===== src/rtl/serial_bit_tx.sv =====
// rtl/serial_bit_tx.sv - framed serial bit transmitter with optional even parity
//
// Purpose:
//   Accepts a DATA_W-bit word with a valid/ready handshake and shifts it out
//   on a registered, idle-high line. The frame is a start bit (0), the data
//   bits LSB first, an optional even-parity bit and a stop bit (1). Each bit
//   is held for CLKS_PER_BIT clock cycles.
//
// Parameters:
//   DATA_W       - payload bits per frame (1..32)
//   CLKS_PER_BIT - clock cycles per serial bit (>= 1)
//   PARITY_EN    - 1 inserts an even-parity bit, 0 omits it
//
// Ports:
//   clk       in   clock, all state updates on the rising edge
//   reset     in   synchronous active-high reset
//   data_in   in   payload word, latched on the accepting edge
//   valid_in  in   producer has a word on data_in
//   ready_out out  block can accept a word (IDLE and not in reset)
//   d_out     out  registered serial line, idle high
//   busy      out  high while a frame is on the line
//   done      out  one-cycle pulse in the first IDLE cycle after a frame
module serial_bit_tx #(
   parameter int DATA_W       = 8,
   parameter int CLKS_PER_BIT = 4,
   parameter int PARITY_EN    = 1
) (
   input  logic              clk,
   input  logic              reset,
   input  logic [DATA_W-1:0] data_in,
   input  logic              valid_in,
   output logic              ready_out,
   output logic              d_out,
   output logic              busy,
   output logic              done
);

   localparam int CNT_W = (CLKS_PER_BIT > 1) ? $clog2(CLKS_PER_BIT) : 1;
   localparam int IDX_W = (DATA_W > 1) ? $clog2(DATA_W) : 1;

   typedef enum logic [2:0] {
      IDLE   = 3'd0,
      START  = 3'd1,
      DATA   = 3'd2,
      PARITY = 3'd3,
      STOP   = 3'd4
   } state_t;

   state_t            r_state;
   logic [CNT_W-1:0]  r_cnt;
   logic [IDX_W-1:0]  r_idx;
   logic [DATA_W-1:0] r_shift;
   logic              r_parity;
   logic              r_dout;
   logic              r_done;

   state_t            w_state_nx;
   logic [CNT_W-1:0]  w_cnt_nx;
   logic [IDX_W-1:0]  w_idx_nx;
   logic [DATA_W-1:0] w_shift_nx;
   logic              w_parity_nx;
   logic              w_dout_nx;
   logic              w_done_nx;
   logic              w_ready;
   logic              w_bit_end;

   assign w_ready   = (r_state == IDLE) && !reset;
   assign w_bit_end = (r_cnt == CNT_W'(CLKS_PER_BIT - 1));

   assign ready_out = w_ready;
   assign d_out     = r_dout;
   assign busy      = (r_state != IDLE);
   assign done      = r_done;

   always_comb begin
      w_state_nx  = r_state;
      w_cnt_nx    = w_bit_end ? '0 : r_cnt + CNT_W'(1);
      w_idx_nx    = r_idx;
      w_shift_nx  = r_shift;
      w_parity_nx = r_parity;
      w_done_nx   = 1'b0;

      case (r_state)
         IDLE: begin
            // Bit-period counter is parked at 0 so START gets a full period.
            w_cnt_nx = '0;
            w_idx_nx = '0;
            if (valid_in && w_ready) begin
               w_state_nx  = START;
               w_shift_nx  = data_in;
               w_parity_nx = ^data_in;
            end
         end
         START: begin
            if (w_bit_end) begin
               w_state_nx = DATA;
               w_idx_nx   = '0;
            end
         end
         DATA: begin
            if (w_bit_end) begin
               if (r_idx == IDX_W'(DATA_W - 1)) begin
                  w_state_nx = (PARITY_EN != 0) ? PARITY : STOP;
               end else begin
                  // Next data bit moves into position 0 of the shifter.
                  w_idx_nx   = r_idx + IDX_W'(1);
                  w_shift_nx = r_shift >> 1;
               end
            end
         end
         PARITY: begin
            if (w_bit_end) begin
               w_state_nx = STOP;
            end
         end
         STOP: begin
            if (w_bit_end) begin
               w_state_nx = IDLE;
               w_done_nx  = 1'b1;
            end
         end
         default: begin
            w_state_nx = IDLE;
         end
      endcase

      // The line register is loaded from the next state so the start bit
      // appears in the very first cycle after the accepting edge.
      case (w_state_nx)
         START:   w_dout_nx = 1'b0;
         DATA:    w_dout_nx = w_shift_nx[0];
         PARITY:  w_dout_nx = w_parity_nx;
         default: w_dout_nx = 1'b1;
      endcase
   end

   always_ff @(posedge clk) begin
      if (reset) begin
         r_state  <= IDLE;
         r_cnt    <= '0;
         r_idx    <= '0;
         r_shift  <= '0;
         r_parity <= 1'b0;
         r_dout   <= 1'b1;
         r_done   <= 1'b0;
      end else begin
         r_state  <= w_state_nx;
         r_cnt    <= w_cnt_nx;
         r_idx    <= w_idx_nx;
         r_shift  <= w_shift_nx;
         r_parity <= w_parity_nx;
         r_dout   <= w_dout_nx;
         r_done   <= w_done_nx;
      end
   end

endmodule


===== config.mk =====
export PLATFORM = asap7
export DESIGN_NAME = serial_bit_tx
export DESIGN_NICKNAME = d
export VERILOG_FILES = /design/src/rtl/serial_bit_tx.sv
export SDC_FILE = /design/constraint.sdc
export NUM_CORES = 1
export LEC_CHECK = 0
export BUFFER_PORTS_ARGS = -buffer_cell BUFx2_ASAP7_75t_R
export CAP_MARGIN = 25
export CORE_MARGIN = 0.75
export CORE_UTILIZATION = 52
export CORNER = BC
export CTS_CLUSTER_SIZE = 10
export DETAILED_ROUTE_END_ITERATION = 16
export GPL_TIMING_DRIVEN = 1
export PLACE_DENSITY = 0.82
export REMOVE_ABC_BUFFERS = 1
export SLEW_MARGIN = 25
export SYNTH_ARGS = -nofsm -noshare
export SYNTH_HDL_FRONTEND = slang
export SYNTH_SLANG_ARGS = --single-unit

===== constraint.sdc =====
# times in ps, capacitances in fF
create_clock -name clk -period 160 [get_ports clk]
set_clock_uncertainty 10 [all_clocks]
set_input_delay 24 -clock clk [delete_from_list [all_inputs] [get_ports clk]]
set_output_delay 24 -clock clk [all_outputs]
set_load 2 [all_outputs]

==> flow_metrics.tcl, run 1 <==
set metrics [dict create \
    core_um2 30.03 \
    first_pass_iters 2 \
    rows 20 \
    drt_wl_total_um 292 \
    hold_ws_ps 7.310 \
    start_util_pct 53.93 \
    worstPathRequired_ps 185 \
    ys.flop_type "DFFHQNx1" \
    cts_sinks 19 \
    power_frac_clock_pct 24.0 \
    cts_root_buffer "BUFx2" \
    seqPwrFrac_pct 51.0 \
    num-nets-final 177 \
    viasPerCell 5.883 \
    grt_busiest_layer "M3" \
    port_buffers 14 \
    syn_to_final_growth_pct 32.95 \
    synth_comb_area_leader "simple AND/OR/NAND/NOR gates" \
    insertion_delay_ps 34 \
    synthArstFlopShare_pct 0 \
    p_per_area_nw_per_um2 17320 \
    synth-xor-area-share_pct 8.911 \
    startpoint_type "register" \
    use_m4_pct 1.597 \
    synth_fa_ha_area_share_pct 0 \
    path_clk_slew_ps 24 \
    syn_inst 120 \
    drive_gt1_share_pct 56.36 \
    multi_input_comb_area_um2 9.346 \
    post_drt_wl_per_cell_um 1.424 \
    die_h_um 7.081 \
    gr-usage-all-layers_pct 7.880 \
    leakagePower_nw 16.57 \
    setup_viol 15 \
    drcViolationCount 0 \
    clock_path_buffers 2 \
    final-seq-area_um2 5.540 \
    grt_pass1_wl_um 508 \
    drv_slew 0 \
    status "finished, violations left" \
    crit_arrival_ps 207 \
    critPathCaptureType "register" \
    switching_share_pct 25.84 \
    worst-setup-path-type "reg2reg" \
    synth_cell_type_count 31 \
    min-delay-path-class "in2reg" \
    max_freq_mhz 5504 \
    yosysWarnings 1 \
    via_count 1206 \
    finish.utilization_pct 71.70 \
    htree_levels 1 \
    use_m2_pct 15.85 \
    diodes 0 \
    comb_power_share_pct 25.0 \
    tritoncts "built" \
    die_w_um 7.081 \
    num-fill-cells 144 \
    violations "negative setup slack" \
    ys_ff_latch 19 \
    ant_nets 0 \
    io-pin-count 15 \
    ys_seq_area_share_pct 34.20 \
    p_int_uw 276.6 \
    p_sw_uw 96.39 \
    grt_start_max_net_pins 12 \
    total_power_uw 373.0 \
    rsz0062_at_grt "yes" \
    die-area_um2 50.14 \
    use_m3_pct 17.53 \
    cap_violations 0 \
    hpwl_um 218 \
    grt_pass1_vias 1239 \
    hp-start "data_in[7]" \
    cts-buffers-inserted 3 \
    max_slew.worst_pin.slew_ps 30.53 \
    grt_remaining_overflow 0 \
    rr_startpoint "r_state[0]" \
    fin_crit_ps 181.7 \
    path_max_fanout 5 \
    place.gp.congestion 0.4830 \
    ir_drop_uv 7564 \
    syn-cell-area_um2 16.20 \
    hold_viol_final 0 \
    synthSimpleGateAreaFrac_pct 29.97 \
    place_ws_ps -15.90 \
    syn_area_per_cell_um2 0.1350 \
    finalCritPeriodShare_pct 113.6 \
    drt-initial-drc-count 48 \
    synth_compound_area_share_pct 17.91 \
    layout_setup_ws_ps -21.70 \
    startpoint "r_state[0]" \
    slew_headroom_pct 90.46 \
]
-- stage by stage --
| stage | cell area (um2) | TNS (ps) | std cells |
|---|---|---|---|
| after floorplan | 15.32 | -251.2 | 113 |
| after global placement | 20.14 | -63.66 | 195 |
| after detailed placement | 20.14 | -89.10 | 195 |
| after CTS | 21.26 | -184.5 | 204 |
| after global routing | 21.53 | -263.3 | 205 |
| final | 21.53 | -194.4 | 205 |
-- cell type report --
| class | count | share of cell area, % |
|---|---|---|
| Multi-Input combinational cell | 82 | 43.40 |
| Sequential cell | 19 | 25.73 |
| Timing Repair Buffer | 48 | 21.33 |
| Tap cell | 40 | 5.416 |
| Inverter | 12 | 2.776 |
| Clock buffer | 4 | 1.354 |
-- power by group through the flow --
stage / registers (mW) / logic [mW] / clock network, mW
final: 0.190 / 0.0932 / 0.0897
after global routing: 0.191 / 0.0967 / 0.0964
after CTS: 0.190 / 0.0934 / 0.0905
after detailed placement: 0.197 / 0.0853 / 0
after global placement: 0.197 / 0.0842 / 0
after floorplan: 0.199 / 0.0548 / 0
-- cell families after synthesis --
family                 Yosys count
buffers and inverters           19
flip-flops                      19
AND/OR/NAND/NOR                 47
XOR/XNOR                         9
AO/OA/AOI/OAI                   26
-- state kept, by name, indices dropped and copies added, names as in the netlist --
name / count
d_out: 1
done: 1
r_cnt: 2
r_idx: 3
r_parity: 1
r_shift: 8
r_state: 3
-- worst paths after layout --
check / to / slack [ps] / cells past startpoint
max: d_out / -22 / 7
min: r_shift[7] / 7 / 3
max reg2reg: d_out / -22 / 7
min reg2reg: r_idx[2] / 36 / 2
-- per-layer routing --
layer | share of wire, % | vias to the layer above | wire, um
M7 | 0 | - | 0
M6 | 0 | 0 | 0
M5 | 3.1 | 0 | 9
M4 | 5.5 | 14 | 16
M3 | 53 | 55 | 156
M2 | 38 | 642 | 110
M1 | - | 495 | -
-- placed cells by master (no fill, tap or decap) --
| master | count |
|---|---|
| AO21x1 | 2 |
| BUFx6f | 10 |
| XNOR2x2 | 7 |
| AND5x2 | 1 |
| AND2x4 | 2 |
| BUFx2 | 17 |
| OR3x4 | 1 |
| AND4x2 | 1 |
| OAI21x1 | 1 |
| OA21x2 | 10 |
| NAND3x2 | 1 |
| INVx5 | 1 |
| AOI211x1 | 1 |
| AND4x1 | 1 |
| OR2x2 | 5 |
| AND3x1 | 5 |
| OR5x1 | 1 |
| AND3x4 | 1 |
| DFFHQNx1 | 19 |
| NAND2x1 | 8 |
| AO32x1 | 3 |
| XOR2x2 | 2 |
| OR4x1 | 1 |
| AND5x1 | 1 |
| INVx1 | 10 |
| AO21x2 | 1 |
| BUFx3 | 25 |
| INVx2 | 1 |
| OA211x2 | 1 |
| NAND2x2 | 1 |
| AND2x2 | 3 |
| AO221x2 | 1 |
| NOR2x1 | 7 |
| AOI21x1 | 6 |
| OR3x1 | 6 |
| AND3x2 | 1 |
-- synthesized netlist by cell type (2+ instances only) --
master,number,share of area [%]
AND2x2,4,2.2
AND3x1,6,3.2
AO21x1,3,1.6
AO32x1,3,2.2
AOI21x1,6,4.3
BUFx2,2,0.90
BUFx6f,5,4.5
DFFHQNx1,19,34
INVx1,11,3.0
NAND2x1,9,4.9
NOR2x1,7,3.8
OA21x2,10,6.3
OR2x2,5,2.7
OR3x1,6,3.2
XNOR2x2,7,6.9
XOR2x2,2,2.0
-- what timing repair did --
item                       CTS  global route
pin swaps                   19             6
setup buffers                5             1
setup endpoints to repair   15            16
hold buffers                 0             0
hold endpoints to repair     0             0
cloned                       0             0
gates resized for setup      9             3
-- critical path: stages, from the launching register on --
cell and delay [ps]:
DFFHQNx1 41, BUFx6f 18, BUFx6f 13, OR3x1 19, XNOR2x2 23, NAND2x1 9, OR4x1 24, AO221x2 25
No activity file was read; power rests on OpenSTA's default activity.
==> run 2: changes to the inputs <==
--- a/config.mk
+++ b/config.mk
@@ -5,8 +5,8 @@
 export SDC_FILE = /design/constraint.sdc
 export NUM_CORES = 1
 export LEC_CHECK = 0
+export ABC_AREA = 1
 export BUFFER_PORTS_ARGS = -buffer_cell BUFx2_ASAP7_75t_R
-export CAP_MARGIN = 25
 export CORE_MARGIN = 0.75
 export CORE_UTILIZATION = 52
 export CORNER = BC
==> flow_metrics.tcl, run 2 <==
set metrics [dict create \
    drt_wl_total_um 291 \
    syn_area_per_cell_um2 0.1309 \
    grt_pass1_vias 1176 \
    cts_root_buffer "BUFx2" \
    reg.largest.list "r_shift x8, r_idx x3, r_state x3" \
    syn_inst 127 \
    regMostFlops "r_shift" \
    p_int_uw 310.4 \
    crit_arrival_ps 144 \
    via_count 1192 \
    cap_violations 0 \
    layout_commonest_cell "BUFx3" \
    path_depth 4 \
    path_clk_slew_ps 26 \
    drt-m2-wl_um 106 \
    p_sw_uw 112.7 \
    htree_levels 1 \
    place.gp.congestion 0.5049 \
    setup_viol 16 \
    fin_crit_ps 178.0 \
    die_w_um 7.153 \
    ant_nets 0 \
    comb_power_share_pct 25.1 \
    rows 20 \
    viasPerCell 5.493 \
    grt_remaining_overflow 0 \
    drcViolationCount 0 \
    worstPathRequired_ps 126 \
    rsz0062_at_grt "yes" \
    startpoint_type "register" \
    io-pin-count 15 \
    syn-cell-area_um2 16.62 \
    synth_area_leaders "DFFHQNx1 (33%), NAND2x1 (6.3%), XOR2x2 (5.8%)" \
    synth_top_area_share_pct 33.33 \
    ir_drop_uv 11380 \
    insertion_delay_ps 34 \
    reg2reg_depth 6 \
    drv_slew 0 \
    start_util_pct 54.81 \
    wl_m3_um 165 \
    clock_path_buffers 2 \
    max_slew.worst_pin.slew_ps 29.28 \
    core_um2 30.33 \
    setup_tns_ps -222.9 \
    layout_setup_ws_ps -17.97 \
    critPathCaptureType "output pin" \
    leakagePower_nw 17.07 \
    drt-initial-drc-count 14 \
    cpPeakStageDelay_ps 43 \
    num-nets-final 189 \
    port_buffers 14 \
    hold-path-cell-count 4 \
    grt_pass1_wl_um 511 \
    synth_cell_type_count 29 \
    diodes 0 \
    largest_register_ffs 8 \
    synthArstFlopShare_pct 0 \
    min-delay-path-class "in2reg" \
    gr-usage-all-layers_pct 7.759 \
    status "finished, violations left" \
    worst-path-buf-inv 2 \
    ys_ff_latch 19 \
    drive_gt1_share_pct 53.67 \
    post_drt_wl_per_cell_um 1.341 \
    max_freq_mhz 5619 \
    switching_share_pct 26.63 \
    ys_seq_area_share_pct 33.33 \
    first_pass_iters 3 \
    ys.flop_type "DFFHQNx1" \
    path_common_cell "BUFx3" \
    die-area_um2 51.17 \
    place_ws_ps -19.84 \
    slew_headroom_pct 90.85 \
    seqPwrFrac_pct 44.9 \
    crit_chain "BUFx3 > AND2x4 > AND3x1 > BUFx3" \
    path_delay_family "flip-flops" \
    finalCritPeriodShare_pct 111.2 \
    final_cell_mix "BUFx3 (33), DFFHQNx1 (19), INVx1 (18)" \
    synth_most_common_cell "INVx1" \
    yosysTopAreaCell "DFFHQNx1" \
    grt_start_max_net_pins 14 \
    worst-setup-path-type "reg2out" \
    wl_m4_um 15 \
    path_max_fanout 2 \
    p_per_area_nw_per_um2 18700 \
    yosysWarnings 1 \
    critPathSlowestCell "DFFHQNx1" \
    hold_viol_final 0 \
    power_frac_clock_pct 30.0 \
    tritoncts "built" \
    cts-buffers-inserted 3 \
    syn_to_final_growth_pct 36.14 \
    violations "negative setup slack" \
    die_h_um 7.153 \
    cts_sinks 19 \
    ys_top_cells_by_count "INVx1 (20), DFFHQNx1 (19), NAND2x1 (12), AOI21x1 (8), OAI21x1 (7)" \
    hpwl_um 224.7 \
]
run 2: worst min-delay path, delay by kind of cell:
kind            cells  cell delay [ps]
buf+inv             2               24
compound gates      2               13
run 2: final cells by class:
type | count | area, um2
Multi-Input combinational cell | 81 | 9.885
Clock buffer | 4 | 0.4520
Tap cell | 40 | 1.166
Sequential cell | 19 | 5.540
Timing Repair Buffer | 49 | 4.345
Fill cell | 151 | 7.698
Inverter | 24 | 1.239
run 2: logic make-up after synthesis:
logic type      synth area share (%)
simple gates                   28.07
compound gates                 21.75
buf+inv                        10.09
flops                          33.33
xor+xnor                       6.754
run 2: final timing paths:
path               from          to  slack (ps)
max          r_state[0]   ready_out         -18
max reg2reg  r_state[1]  r_shift[7]         -17
min reg2reg    r_idx[2]    r_idx[2]          37
min          data_in[3]  r_shift[3]           3
run 2: layer usage:
layer,vias to the layer above,share of wire [%],track usage [%]
M7,-,0,0
M6,0,0,0
M5,0,1.7,1.809
M4,8,5.2,2.331
M3,36,57,17.35
M2,639,36,15.86
M1,509,-,-
run 2: repair_timing:
action,CTS,global route
hold buffers,0,0
setup endpoints to repair,16,16
gates resized for setup,18,2
pin swaps,11,8
setup buffers,3,2
run 2: power groups by stage:
stage                     Clock, mW  Combinational [mW]  Sequential, mW
final                         0.127               0.106           0.190
after floorplan                   0              0.0637           0.198
after global placement            0              0.0940           0.197
after global routing          0.135               0.111           0.190
after detailed placement          0              0.0950           0.197
after CTS                     0.128               0.105           0.190
run 2: per-stage QoR:
| stage | utilization [%] | power, mW | area [um2] | std cells | hold slack [ps] |
|---|---|---|---|---|---|
| after CTS | 73.94 | 0.4224 | 22.42 | 215 | 2.821 |
| after floorplan | - | 0.2614 | 16.13 | 124 | 8.734 |
| after global placement | 69.04 | 0.2913 | 20.94 | 208 | 35.62 |
| final | 74.62 | 0.4232 | 22.63 | 217 | 3.056 |
| after global routing | 74.62 | 0.4359 | 22.63 | 217 | 1.911 |
| after detailed placement | 69.04 | 0.2925 | 20.94 | 208 | 36.73 |
==> run 3: changes to the inputs <==
--- a/config.mk
+++ b/config.mk
@@ -6,7 +6,7 @@
 export NUM_CORES = 1
 export LEC_CHECK = 0
 export ABC_AREA = 1
-export BUFFER_PORTS_ARGS = -buffer_cell BUFx2_ASAP7_75t_R
+export BUFFER_PORTS_ARGS = -buffer_cell BUFx3_ASAP7_75t_R
 export CORE_MARGIN = 0.75
 export CORE_UTILIZATION = 52
 export CORNER = BC
==> flow_metrics.tcl, run 3 (same netlist as run 2, synthesis figures left out) <==
set metrics [dict create \
    status "finished, violations left" \
    violations "negative setup slack" \
    drive_gt1_share_pct 51.98 \
    switching_share_pct 28.08 \
    finalCritPeriodShare_pct 110.9 \
    min_to "r_shift[3]" \
    r2r_slack_ps -16 \
    setup_viol 16 \
    seqPwrFrac_pct 49.2 \
    ir_drop_uv 10250 \
    largest_register_ffs 8 \
    hold-path-cell-count 3 \
    path_common_cell "BUFx3" \
    htree_levels 1 \
    max_freq_mhz 5638 \
    layout_commonest_cell "BUFx3" \
    insertion_delay_ps 34 \
    crit_chain "BUFx3 > AND2x4 > AND3x1 > BUFx3" \
    drt-initial-drc-count 36 \
    critPathCaptureType "output pin" \
    comb_power_share_pct 27.6 \
    rows 20 \
    path_max_fanout 3 \
    num-fill-cells 126 \
    syn_to_final_growth_pct 35.09 \
    cts-buffers-inserted 3 \
    num-nets-final 189 \
    drt_wl_total_um 274 \
    grt_pass1_vias 1283 \
    leakagePower_nw 16.78 \
    diodes 0 \
    reg.largest.list "r_shift x8, r_idx x3, r_state x3" \
    p_per_area_nw_per_um2 17220 \
    wl_m4_um 14 \
    grt_pass1_wl_um 504 \
    ant_nets 0 \
    place.gp.congestion 0.4842 \
    gr-usage-all-layers_pct 7.562 \
    start_util_pct 54.81 \
    die-area_um2 51.17 \
    worst-setup-path-type "reg2out" \
    first_pass_iters 2 \
    grt_start_max_net_pins 11 \
    critPathSlowestCell "DFFHQNx1" \
    cpPeakStageDelay_ps 45 \
    hpwl_um 225.3 \
    layout_setup_ws_ps -17.38 \
    drv_slew 0 \
    cts_sinks 19 \
    die_h_um 7.153 \
    drt-m2-wl_um 99 \
    max_slew.worst_pin.slew_ps 35.79 \
    min-delay-path-class "in2reg" \
    hp-start "reset" \
    final_cell_mix "BUFx3 (39), INVx1 (20), DFFHQNx1 (18)" \
    p_sw_uw 108.6 \
    hold_viol_final 0 \
    drcViolationCount 0 \
    highest_layer "M5" \
    path_clk_slew_ps 24 \
    reg2reg_depth 8 \
    viasPerCell 5.378 \
    rr_startpoint "r_state[0]" \
    tritoncts "built" \
    cts_root_buffer "BUFx2" \
    core_um2 30.33 \
    regMostFlops "r_shift" \
    fin_crit_ps 177.4 \
    wl_m3_um 155 \
    startpoint_type "register" \
    total_power_uw 386.7 \
    rsz0062_at_grt "yes" \
    r2r-end "r_shift[5]" \
    port_buffers 14 \
    p_int_uw 278.1 \
    clock_path_buffers 2 \
    slew_headroom_pct 88.82 \
    die_w_um 7.153 \
    cap_violations 0 \
    worstPathRequired_ps 126 \
    via_count 1167 \
    placedCellCount 202 \
    power_frac_clock_pct 23.2 \
    io-pin-count 15 \
    instances_no_fill 217 \
    post_drt_wl_per_cell_um 1.263 \
    hold_ws_ps 2.141 \
    grt_remaining_overflow 0 \
    crit_arrival_ps 143 \
]
-- run 3: cell type report --
class	count	area (um2)	area share (%)
tap	40	1.166	5.195
sequential	19	5.555	24.74
inverter	24	1.196	5.325
multi-input combinational	81	9.812	43.70
clock buffer	4	0.2916	1.299
timing repair buffer	49	4.432	19.74
-- run 3: metrics by stage --
stage | setup TNS (ps) | worst slack (ps) | area (um2) | util, %
floorplan | -253.0 | -31.80 | 16.13 | -
global placement | -199.8 | -17.62 | 20.67 | 68.17
detailed placement | -239.3 | -20.33 | 20.67 | 68.17
CTS | -213.7 | -18.61 | 22.45 | 74.04
global route | -299.3 | -22.70 | 22.45 | 74.04
finish | -202.1 | -17.38 | 22.45 | 74.04
-- run 3: routing by layer --
metal	track usage (%)	vias to the layer above
M7	0	-
M1	-	509
M6	0	0
M2	14.65	612
M3	17.92	39
M5	1.723	0
M4	1.915	7
-- run 3: what timing repair did --
action | CTS | global route
pin swaps | 10 | 7
hold endpoints to repair | 6 | 0
hold buffers | 6 | 0
setup endpoints to repair | 16 | 16
resized for setup | 11 | 0
setup buffers | 5 | 0
-- run 3: critical path, delay by kind of cell (launching register included) --
family | cells | cell delay (ps)
DFF | 1 | 45
and+or+nand+nor | 2 | 33
buffers and inverters | 2 | 32
-- run 3: power by group through the flow --
| stage | logic [mW] | registers, mW | clock network (mW) |
|---|---|---|---|
| 2_1_floorplan | 0.0637 | 0.198 | 0 |
| 3_3_place_gp | 0.0927 | 0.198 | 0 |
| 3_5_place_dp | 0.0937 | 0.198 | 0 |
| 4_1_cts | 0.107 | 0.190 | 0.0911 |
| 5_1_grt | 0.111 | 0.191 | 0.0978 |
| 6_report | 0.107 | 0.190 | 0.0898 |
-- run 3: worst max-delay path by stage --
stage                     startpoint         end  slack (ps)  cells after the start
after floorplan             r_idx[0]  r_shift[7]         -32                      7
after global placement    r_state[2]       d_out         -18                      6
after detailed placement  r_state[2]       d_out         -20                      7
after CTS                 r_state[1]   ready_out         -19                      4
after global routing      r_state[1]   ready_out         -23                      4
final                     r_state[1]   ready_out         -17                      4
